<file path="src/rtl/alu_accumulator_if.sv">
// alu_accumulator_if: sequencer-to-ALU execute bus (operands in, accumulator/flags/done out)
interface alu_accumulator_if #(
   parameter int DATA_WIDTH = 8,
   parameter int INST_WIDTH = 8
);
   logic                  Exec;
   logic [INST_WIDTH-1:0] IR;
   logic [DATA_WIDTH-1:0] IBR;
   logic [DATA_WIDTH-1:0] MBR;
   logic [DATA_WIDTH-1:0] AR;
   logic [3:0]            Flags;
   logic                  Done;
   modport master (output Exec, IR, IBR, MBR, input AR, Flags, Done);
   modport slave  (input Exec, IR, IBR, MBR, output AR, Flags, Done);
endinterface

</file>
<file path="src/rtl/alu_accumulator.sv">
// alu_accumulator: accumulator/flags execute stage; optional shifter enabled by macro ALU_SHIFT_EN
`ifndef ZERO
`define ZERO 0
`endif
`ifndef CARRY
`define CARRY 1
`endif
`ifndef NEG
`define NEG 2
`endif
`ifndef OV
`define OV 3
`endif
`ifndef LOAD_X
`define LOAD_X 8'b0000_0001
`endif
`ifndef LOAD_I
`define LOAD_I 8'b0000_0101
`endif
module alu_accumulator #(
   parameter int DATA_WIDTH = 8,
   parameter int INST_WIDTH = 8
) (
   input logic             clk,
   input logic             arst,
   alu_accumulator_if.slave bus
);
   localparam int MSB = DATA_WIDTH - 1;
   logic [7:0]            ir;
   logic [DATA_WIDTH-1:0] ar_q, ar_d, op, lres, sres, res;
   logic [DATA_WIDTH:0]   wide, cin_w;
   logic [3:0]            flags_q, flags_d;
   logic                  done_q, done_d;
   logic                  sel_ok, is_arith, is_logic, is_ldx, is_ldi, is_shift, v, sc;
   assign ir = bus.IR[7:0];
   // decode plus arithmetic/logic datapath; subtract borrow falls out as the extra top bit
   always_comb begin
      sel_ok   = ir[5:3] == 3'b000;
      op       = ir[2] ? bus.IBR : bus.MBR;
      is_arith = ir[7:6] == 2'b01 && sel_ok;
      is_logic = ir[7:6] == 2'b10 && sel_ok;
      is_ldx   = ir == `LOAD_X;
      is_ldi   = ir == `LOAD_I;
      cin_w    = {{DATA_WIDTH{1'b0}}, ir[1] & flags_q[`CARRY]};
      wide     = ir[0] ? {1'b0, ar_q} - {1'b0, op} - cin_w : {1'b0, ar_q} + {1'b0, op} + cin_w;
      v        = (ar_q[MSB] == (op[MSB] ^ ir[0])) && (wide[MSB] != ar_q[MSB]);
      lres     = ir[1] ? (ir[0] ? ~(ar_q ^ op) : ar_q ^ op) : (ir[0] ? ~(ar_q & op) : ~(ar_q | op));
   end
`ifdef ALU_SHIFT_EN
   // shift/rotate: rotates pass through the carry flag, plain shifts zero-fill
   always_comb begin
      is_shift = ir[7:2] == 6'b001100;
      sc       = ir[0] ? ar_q[0] : ar_q[MSB];
      sres     = ir[0] ? {ir[1] & flags_q[`CARRY], ar_q[MSB:1]} : {ar_q[MSB-1:0], ir[1] & flags_q[`CARRY]};
   end
`else
   assign is_shift = 1'b0;
   assign sc       = 1'b0;
   assign sres     = '0;
`endif
   // next state: only an Exec strobe changes AR/flags; unrecognised opcodes still pulse Done
   always_comb begin
      res     = is_arith ? wide[MSB:0] : is_logic ? lres : is_ldx ? bus.MBR : is_ldi ? bus.IBR : is_shift ? sres : ar_q;
      ar_d    = ar_q;
      flags_d = flags_q;
      done_d  = bus.Exec;
      if (bus.Exec && (is_arith || is_logic || is_ldx || is_ldi || is_shift)) begin
         ar_d           = res;
         flags_d[`ZERO] = res == '0;
         flags_d[`NEG]  = res[MSB];
      end
      if (bus.Exec && (is_arith || is_shift)) flags_d[`CARRY] = is_arith ? wide[DATA_WIDTH] : sc;
      if (bus.Exec && (is_arith || is_logic || is_shift)) flags_d[`OV] = is_arith & v;
   end
   // state registers, cleared asynchronously
   always_ff @(posedge clk or negedge arst) begin
      if (!arst) begin
         ar_q    <= '0;
         flags_q <= '0;
         done_q  <= 1'b0;
      end else begin
         ar_q    <= ar_d;
         flags_q <= flags_d;
         done_q  <= done_d;
      end
   end
   assign bus.AR    = ar_q;
   assign bus.Flags = flags_q;
   assign bus.Done  = done_q;
endmodule
</file>
<file path="src/flat_wrapper.sv">
// flat-port wrapper written by rule: the top's interface ports become plain ports
module alu_accumulator_flat 
#(
   parameter int DATA_WIDTH = 8,
   parameter int INST_WIDTH = 8
)
  (clk, arst, bus_Exec, bus_IR, bus_IBR, bus_MBR, bus_AR, bus_Flags, bus_Done);
  alu_accumulator_if #(.DATA_WIDTH(DATA_WIDTH), .INST_WIDTH(INST_WIDTH)) bus_i ();
  input logic clk;
  input logic arst;
  input wire logic [$bits(bus_i.Exec)-1:0] bus_Exec;
  input wire logic [$bits(bus_i.IR)-1:0] bus_IR;
  input wire logic [$bits(bus_i.IBR)-1:0] bus_IBR;
  input wire logic [$bits(bus_i.MBR)-1:0] bus_MBR;
  output wire logic [$bits(bus_i.AR)-1:0] bus_AR;
  output wire logic [$bits(bus_i.Flags)-1:0] bus_Flags;
  output wire logic [$bits(bus_i.Done)-1:0] bus_Done;
  assign bus_i.Exec = bus_Exec;
  assign bus_i.IR = bus_IR;
  assign bus_i.IBR = bus_IBR;
  assign bus_i.MBR = bus_MBR;
  assign bus_AR = bus_i.AR;
  assign bus_Flags = bus_i.Flags;
  assign bus_Done = bus_i.Done;
  alu_accumulator #(.DATA_WIDTH(DATA_WIDTH), .INST_WIDTH(INST_WIDTH)) u_core (.clk(clk), .arst(arst), .bus(bus_i));
endmodule
</file>
<file path="config.mk">
export PLATFORM = ihp-sg13g2
export DESIGN_NAME = alu_accumulator_flat
export DESIGN_NICKNAME = d
export VERILOG_FILES = /design/src/rtl/alu_accumulator_if.sv /design/src/rtl/alu_accumulator.sv /design/src/flat_wrapper.sv
export SDC_FILE = /design/constraint.sdc
export NUM_CORES = 1
export LEC_CHECK = 0
export BUFFER_PORTS_ARGS = -buffer_cell sg13g2_buf_2
export CORE_MARGIN = 25
export CORE_UTILIZATION = 50
export CTS_CLUSTER_DIAMETER = 150
export DETAILED_ROUTE_END_ITERATION = 6
export GPL_TIMING_DRIVEN = 0
export PLACE_DENSITY = 0.75
export SLEW_MARGIN = 20
export SYNTH_ARGS = -nofsm -noshare
export SYNTH_HDL_FRONTEND = slang
export SYNTH_SLANG_ARGS = --single-unit
export TNS_END_PERCENT = 30
</file>
<file path="constraint.sdc">
create_clock -name clk -period 5.6 [get_ports clk]
set_input_delay 1.12 -clock clk [delete_from_list [all_inputs] [get_ports clk]]
set_output_delay 1.12 -clock clk [all_outputs]
set_load 0.01 [all_outputs]
</file>
==> metrics.cfg, run 1 <==
[outcome]
status=finished, final reports clean

[power_and_ir_drop]
leakage_nw=175
vdd_drop_max_mv=0.696
power.density_nw_per_um2=92.0

[routing]
wirelength_um=9320
drt-pass1-iter-count=4
post_drt_wl_per_cell_um=24.7
wl_metal2_um=4580
vias=2506
wl_metal4_um=747
drtIter0Drc=234
final_antenna_net_count=0
drc_errors=0
vias_per_cell=6.63
wl_metal3_um=3990

[finish]
fill_cells=392
multi_input_area_um2=2680
mostFrequentLayoutCells=buf_2 (42), buf_1 (40), o21ai_1 (39), nor2_1 (33), nand2_1 (32)
drive_gt1_share_pct=12.4
final_common_cell=buf_2
antenna-diode-count=0
nNetsFinal=407
area_delta_synth_final_pct=15.7
register_area_um2=588

[critical_path]
path_cells=buf_8 -> buf_2 -> buf_1 -> mux2_1 -> buf_2 -> buf_1 -> inv_1 -> nor3_1 -> nand3_1 -> a221oi_1 -> xor2_1 -> o21ai_1 -> nand2b_1 -> o21ai_1
cp_data_arrival_time_ns=3.03
endpoint_kind=register
critPathBufInv=6
cp_slowest_cell=a221oi_1
cp_max_fo=8
required_ns=5.65
crit_family=buffers and inverters
max_stage_delay_ns=0.29
cp-start-kind=input pin
criticalPathCategory=input pin to register

[global_route]
grt_max_degree=9
antenna_found_initial=0
grt_pass1_vias=2363
grt_use_total_pct=7.06
grt.overflow.total=0
grt_pass1_wl_um=14800

[clocking]
post-cts-setup-buffer-count=0
cts.hold.buffers_added=0
ctsLongestPathBuffers=2
cts_root_buffer=buf_4
cts_tree=built
clock-sinks=12
clkTransAtPathRegs_ns=0.05
insertion_delay_ns=0.18
cts_inserted_buffers=3
cts_max_level=1
cts_resized=0

[sta]
finalHoldViolCount=0
clock_skew_ns=0.00703
fin_hold_ws_ns=0.298
final_max_slew_viol_count=0
rsz0062_at_grt=no
fmax_mhz=335
drv_fanout=0
setup_tns_ns=0
finalSetupViolCount=0
tightest_slew_ns=0.338
post-route-min-period_ns=2.99
max-slew-margin-rel_pct=86.5
finalCritPeriodShare_pct=53.4

[yosys]
synth-seq-cells=12
synth_flop_cell=dfrbpq_1
syn_nets=341
yosys_warnings=1
synth_cells=314
yosysUniqueCellTypes=29
synth_top_cell_area_share_pct=16.7
syn_area_per_cell_um2=11.2
synth.largest_area_cell=dfrbpq_1
ys_seq_area_share_pct=16.7
netlist_area_um2=3530
synth.area.top_cells=dfrbpq_1 (17%), o21ai_1 (10%), a21oi_1 (8.0%)

[floorplan]
coreArea_um2=6630
pin_count=40
die_y_um=134
taps=0
rows=21
initial_utilization_pct=53.2
die-area_um2=17900
die_w_um=134

[placed_design]
place_congestion=0.492
io_buffer_count=38
dp_hpwl_um=7610

[worst_hold_path]
hold_class=register to register

[run]
cap_violations=0

[synth_stat cells (all sizes together), types with 2 or more instances]
| cell | number |
|---|---|
| nand2 | 32 |
| a21oi | 31 |
| nand3b | 3 |
| dfrbpq | 12 |
| nor4 | 2 |
| or3 | 2 |
| inv | 14 |
| a221oi | 12 |
| nor2b | 7 |
| nor3 | 13 |
| a21o | 12 |
| mux2 | 15 |
| xnor2 | 8 |
| nand3 | 15 |
| or2 | 6 |
| a22oi | 9 |
| and3 | 4 |
| o21ai | 39 |
| nand2b | 5 |
| and2 | 8 |
| nor2 | 33 |
| buf | 22 |
| nand4 | 4 |
| xor2 | 4 |
[registers in the layout, summed over array words and instances (netlist names)]
name,cells
u_core.bus.Flags,4
u_core.bus.AR,7
u_core.bus.Done,1
[area by class of cell]
type,count,share of cell area [%]
inverter,14,1.87
timing repair buffer,61,12.5
clock buffer,3,1.07
buffer,22,4.49
sequential,12,14.4
multi-input combinational,266,65.6
[where the power goes]
group | total (mW) | internal (mW) | switching [mW]
Clock | 0.0389 | 0.0197 | 0.0190
Sequential | 0.144 | 0.133 | 0.0111
Combinational | 0.192 | 0.0807 | 0.111
[stage by stage]
stage / power [mW] / cell area [um^2] / util [%] / std cells / setup WS [ns]
2_1_floorplan: 0.276 / 3530 / - / 314 / 2.95
3_3_place_gp: 0.325 / 3870 / 58.4 / 352 / 2.58
3_5_place_dp: 0.335 / 4040 / 60.9 / 375 / 2.43
4_1_cts: 0.374 / 4080 / 61.5 / 378 / 2.60
5_1_grt: 0.404 / 4080 / 61.5 / 378 / 2.44
6_report: 0.375 / 4080 / 61.5 / 378 / 2.61
[metal layers]
layer	track usage, %	up-vias	part of all wire [%]
Metal3	10.7	134	43
Metal1	-	1260	-
Metal5	0	-	0
Metal2	18.3	1112	49
Metal4	0.181	0	8.0
[worst register-to-register path: cells and delay by family (launching register included)]
family	cells	stage delay, ns
AOI/OAI and AO/OA	3	0.53
xor gates and xnor gates	1	0.10
buffers and inverters	3	0.37
DFF	1	0.20
muxes	2	0.35
and+or+nand+nor	3	0.52
[cell families (layout without fill, tap and decap cells)]
kind of cell	count (synthesis)	after routing	share of synthesized area (%)
multiplexers	15	15	7.77
buffers and inverters	36	100	7.36
AND/OR/NAND/NOR	136	136	33.2
XOR/XNOR	12	12	4.94
AO/OA/AOI/OAI	103	103	30.0
flip-flops	12	12	16.7
[final timing paths]
kind / start / depth (start not counted) / slack, ns / end
max in group asynchronous: arst / 2 / 4.17 / u_core.bus.AR[0]
worst max register to register: u_core.bus.AR[0] / 12 / 3.42 / u_core.bus.AR[6]
min in group asynchronous: arst / 2 / 1.26 / u_core.bus.Flags[2]
worst min-delay path: u_core.bus.Flags[0] / 2 / 0.30 / u_core.bus.Flags[0]
worst min register to register: u_core.bus.Flags[0] / 2 / 0.30 / u_core.bus.Flags[0]
worst max-delay path: bus_IR[2] / 14 / 2.61 / u_core.bus.Flags[0]
Power figures use the tool's default switching activity.
==> run 2: changes to the inputs <==
--- a/config.mk
+++ b/config.mk
@@ -11,7 +11,7 @@
 export CTS_CLUSTER_DIAMETER = 150
 export DETAILED_ROUTE_END_ITERATION = 6
 export GPL_TIMING_DRIVEN = 0
-export PLACE_DENSITY = 0.75
+export PLACE_DENSITY = 0.77
 export SLEW_MARGIN = 20
 export SYNTH_ARGS = -nofsm -noshare
 export SYNTH_HDL_FRONTEND = slang
==> constraint.sdc (replaced) <==
create_clock -name clk -period 2.6 [get_ports clk]
set_input_delay 0.52 -clock clk [delete_from_list [all_inputs] [get_ports clk]]
set_output_delay 0.52 -clock clk [all_outputs]
set_load 0.01 [all_outputs]
==> metrics.cfg, run 2 (synthesized netlist as in run 1, its figures left out) <==
[clocking]
cts_tree=built
cts_resized=0
clock-sinks=12
cts_inserted_buffers=3
cts.hold.buffers_added=0
insertion_delay_ns=0.18
cts_root_buffer=buf_4
cts_max_level=1
ctsLongestPathBuffers=2
clkTransAtPathRegs_ns=0.05
post-cts-setup-buffer-count=0

[routing]
vias_per_cell=6.57
wl_metal4_um=474
wirelength_um=9260
final_antenna_net_count=0
drtIter0Drc=205
drt-pass1-iter-count=4
post_drt_wl_per_cell_um=24.5
wl_metal2_um=4680
wl_metal3_um=4110
drc_errors=0
vias=2483

[critical_path]
rr_startpoint=u_core.bus.AR[0]
required_ns=2.65
startpoint=bus_IR[2]
endpoint_kind=register
cp_data_arrival_time_ns=2.47
cp_max_fo=8
criticalPathCategory=input pin to register
cp-start-kind=input pin

[finish]
area_delta_synth_final_pct=15.7
antenna-diode-count=0
finalInstanceArea_um2=4080
drive_gt1_share_pct=12.4
mostFrequentLayoutCells=buf_2 (42), buf_1 (40), o21ai_1 (39), nor2_1 (33), nand2_1 (32)
final_common_cell=buf_2
nNetsFinal=407
largest_register_ffs=7

[sta]
drv_fanout=0
fmax_mhz=413
tightest_slew_ns=0.349
final_max_slew_viol_count=0
clock_skew_ns=0.00641
post-route-min-period_ns=2.42
fin_ws_ns=0.178
setup_tns_ns=0
finalCritPeriodShare_pct=93.2
max-slew-margin-rel_pct=86.1
finalHoldViolCount=0
rsz0062_at_grt=no
finalSetupViolCount=0

[worst_hold_path]
min_from=u_core.bus.Flags[0]
hold_class=register to register

[global_route]
antenna_found_initial=0
grt_pass1_vias=2376
grt.overflow.total=0
grt_max_degree=9
grt_pass1_wl_um=14900
grt_use_total_pct=7.05

[power_and_ir_drop]
vdd_drop_max_mv=1.53
finalPower_mw=0.811
leakage_nw=171
power.density_nw_per_um2=199

[run]
cap_violations=0

[floorplan]
coreArea_um2=6630
die_w_um=134
rows=21
die-area_um2=17900
taps=0
pin_count=40
die_y_um=134
initial_utilization_pct=53.2

[placed_design]
place_congestion=0.496
dpl_cell_area_um2=4040
dp_slack_ns=0.0320
dp_hpwl_um=7590
io_buffer_count=38

[outcome]
status=finished, final reports clean

-- run 2: cell counts in the layout (fill, tap and decap cells not counted) --
No cell type changed its count.
-- run 2: worst paths after layout --
kind,endpoint,slack [ns],cells past startpoint
setup / recovery,u_core.bus.Flags[0],0.18,14
setup reg to reg,u_core.bus.AR[6],0.40,12
max in group asynchronous,u_core.bus.AR[0],1.76,2
min in group asynchronous,u_core.bus.Flags[2],0.66,2
hold reg to reg,u_core.bus.Flags[0],0.30,2
hold / removal,u_core.bus.Flags[0],0.30,2
-- run 2: area by class of cell --
| type | instances | area, um^2 |
|---|---|---|
| clock buffer | 3 | 43.5 |
| multi-input combinational | 266 | 2680 |
| sequential | 12 | 588 |
| inverter | 14 | 76.2 |
| timing repair buffer | 61 | 512 |
| fill | 416 | 2550 |
| buffer | 22 | 183 |
-- run 2: routing by layer --
metal / share of wire [%] / GRT usage (%) / up-vias
Metal5: 0 / 0 / -
Metal3: 44 / 10.9 / 106
Metal4: 5.1 / 0 / 0
Metal2: 50 / 18.1 / 1114
Metal1: - / - / 1263
-- run 2: worst max-delay path: stages --
cell and delay [ns]:
buf_8 0.06, buf_2 0.09, buf_1 0.21, mux2_1 0.24
buf_2 0.13, buf_1 0.17, inv_1 0.06, nor3_1 0.11
nand3_1 0.11, a221oi_1 0.30, xor2_1 0.19, o21ai_1 0.09
nand2b_1 0.11, o21ai_1 0.10
-- run 2: where the power goes --
part	total (mW)	internal (mW)	switching, mW
Sequential	0.311	0.287	0.0239
Clock	0.0855	0.0426	0.0428
Combinational	0.414	0.174	0.241
-- run 2: metrics by stage --
step	utilization [%]	hold slack, ns	instances
after floorplan	-	0.287	314
after global placement	58.4	0.279	352
after detailed placement	60.9	0.282	375
after CTS	61.5	0.295	378
after global routing	61.5	0.311	378
final	61.5	0.297	378
==> run 3: changes to the inputs <==
--- a/config.mk
+++ b/config.mk
@@ -6,12 +6,13 @@
 export NUM_CORES = 1
 export LEC_CHECK = 0
 export BUFFER_PORTS_ARGS = -buffer_cell sg13g2_buf_2
+export CAP_MARGIN = 25
 export CORE_MARGIN = 25
-export CORE_UTILIZATION = 50
+export CORE_UTILIZATION = 47
 export CTS_CLUSTER_DIAMETER = 150
 export DETAILED_ROUTE_END_ITERATION = 6
 export GPL_TIMING_DRIVEN = 0
-export PLACE_DENSITY = 0.77
+export PLACE_DENSITY = 0.74
 export SLEW_MARGIN = 20
 export SYNTH_ARGS = -nofsm -noshare
 export SYNTH_HDL_FRONTEND = slang
==> metrics.cfg, run 3 (synthesized netlist as in run 1, its figures left out) <==
[outcome]
status=finished, final reports clean

[finish]
antenna-diode-count=0
largest_register_ffs=7
mostFrequentLayoutCells=buf_2 (42), buf_1 (40), o21ai_1 (39), nor2_1 (33), nand2_1 (32)
fin_cells=378
final_common_cell=buf_2
area_delta_synth_final_pct=15.7
nNetsFinal=407
finalInstanceArea_um2=4080
drive_gt1_share_pct=12.4

[clocking]
insertion_delay_ns=0.18
clock-sinks=12
cts.hold.buffers_added=0
cts_resized=0
ctsLongestPathBuffers=2
post-cts-setup-buffer-count=0
cts_tree=built
clkTransAtPathRegs_ns=0.05
cts_root_buffer=buf_4
cts_max_level=1
cts_inserted_buffers=3

[worst_hold_path]
hold_class=register to register

[power_and_ir_drop]
switching_power_mw=0.308
vdd_drop_max_mv=2.12
clkPwrFrac_pct=10.6
seq_power_share_pct=38.1
leakage_nw=205
intPower_mw=0.503
combPwrFrac_pct=51.2
sw_frac_of_total_pct=37.9
power.density_nw_per_um2=199

[critical_path]
cp_data_arrival_time_ns=2.42
required_ns=2.67
cp_slowest_cell=a21oi_1
endpoint_kind=register
critPathBufInv=3
crit_family=compound AO/OA/AOI/OAI gates
cp_max_fo=8
cp-start-kind=input pin
max_stage_delay_ns=0.26
path_cells=buf_8 -> buf_2 -> buf_1 -> nor2b_1 -> a21oi_1 -> nand2_1 -> a21o_1 -> nand4_1 -> nand4_1 -> mux2_1 -> xnor2_1 -> a221oi_1 -> mux2_1
criticalPathCategory=input pin to register

[sta]
fmax_mhz=424
post-route-min-period_ns=2.36
fin_ws_ns=0.242
setup_tns_ns=0
clock_skew_ns=0.0106
fin_hold_ws_ns=0.297
final_max_slew_viol_count=0
rsz0062_at_grt=no
finalSetupViolCount=0
max-slew-margin-rel_pct=85.5
tightest_slew_ns=0.363
finalCritPeriodShare_pct=90.7
finalHoldViolCount=0
drv_fanout=0

[floorplan]
pin_count=40
initial_utilization_pct=49.3
die-area_um2=18700
die_y_um=137
die_w_um=137
coreArea_um2=7150
taps=0
rows=22

[routing]
wl_metal4_um=748
vias_per_cell=6.62
final_antenna_net_count=0
vias=2501
wl_metal2_um=4680
drc_errors=0
wirelength_um=9410
drt-pass1-iter-count=4
drtIter0Drc=177
top_layer_used=Metal5
post_drt_wl_per_cell_um=24.9
wl_metal3_um=3980

[global_route]
grt_pass1_wl_um=14800
grt_max_degree=9
antenna_found_initial=0
grt_pass1_vias=2428
grt_use_total_pct=6.86
grt.overflow.total=0

[placed_design]
placedCellCount=375
place_congestion=0.469
dpl_cell_area_um2=4040
dp_hpwl_um=7610
dp_slack_ns=0.0709
io_buffer_count=38

[run]
cap_violations=0

==> run 3: worst min-delay path: stages (launching register included) <==
cell      delay [ns]
dfrbpq_1        0.18
o21ai_1         0.04
o21ai_1         0.04
==> run 3: metal layers <==
layer   vias up  GRT usage, %
Metal5        -             0
Metal1     1260             -
Metal3      129          10.3
Metal4        2         0.404
Metal2     1110          17.7
==> run 3: final timing paths <==
| path | slack [ns] | end | start | cells past startpoint |
|---|---|---|---|---|
| max | 0.24 | u_core.bus.AR[6] | bus_IR[2] | 13 |
| min | 0.30 | u_core.bus.Flags[3] | u_core.bus.Flags[3] | 2 |
| max reg2reg | 0.37 | u_core.bus.AR[6] | u_core.bus.AR[0] | 12 |
| min reg2reg | 0.30 | u_core.bus.Flags[3] | u_core.bus.Flags[3] | 2 |
| max in group asynchronous | 1.76 | u_core.bus.AR[1] | arst | 2 |
| min in group asynchronous | 0.66 | u_core.bus.Flags[2] | arst | 2 |
==> run 3: area by class of cell <==
cell class | instances | area (um^2)
multi-input cells | 266 | 2680
plain buffers | 22 | 183
flip-flops and latches | 12 | 588
repair buffers | 61 | 512
inverters | 14 | 76.2
fillers | 451 | 3060
clock buffers | 3 | 43.5
==> run 3: through the flow <==
step                      utilization [%]  power, mW
after floorplan                         -      0.593
after global placement               54.2      0.700
after detailed placement             56.5      0.721
after CTS                            57.1      0.807
after global routing                 57.1      0.866
final                                57.1      0.811
==> run 3: power by group through the flow <==
| stage | combinational (mW) | clock (mW) | sequential [mW] |
|---|---|---|---|
| CTS | 0.411 | 0.0863 | 0.310 |
| global placement | 0.383 | 0 | 0.317 |
| floorplan | 0.277 | 0 | 0.316 |
| detailed placement | 0.408 | 0 | 0.314 |
| global route | 0.460 | 0.0917 | 0.314 |
| finish | 0.416 | 0.0863 | 0.309 |
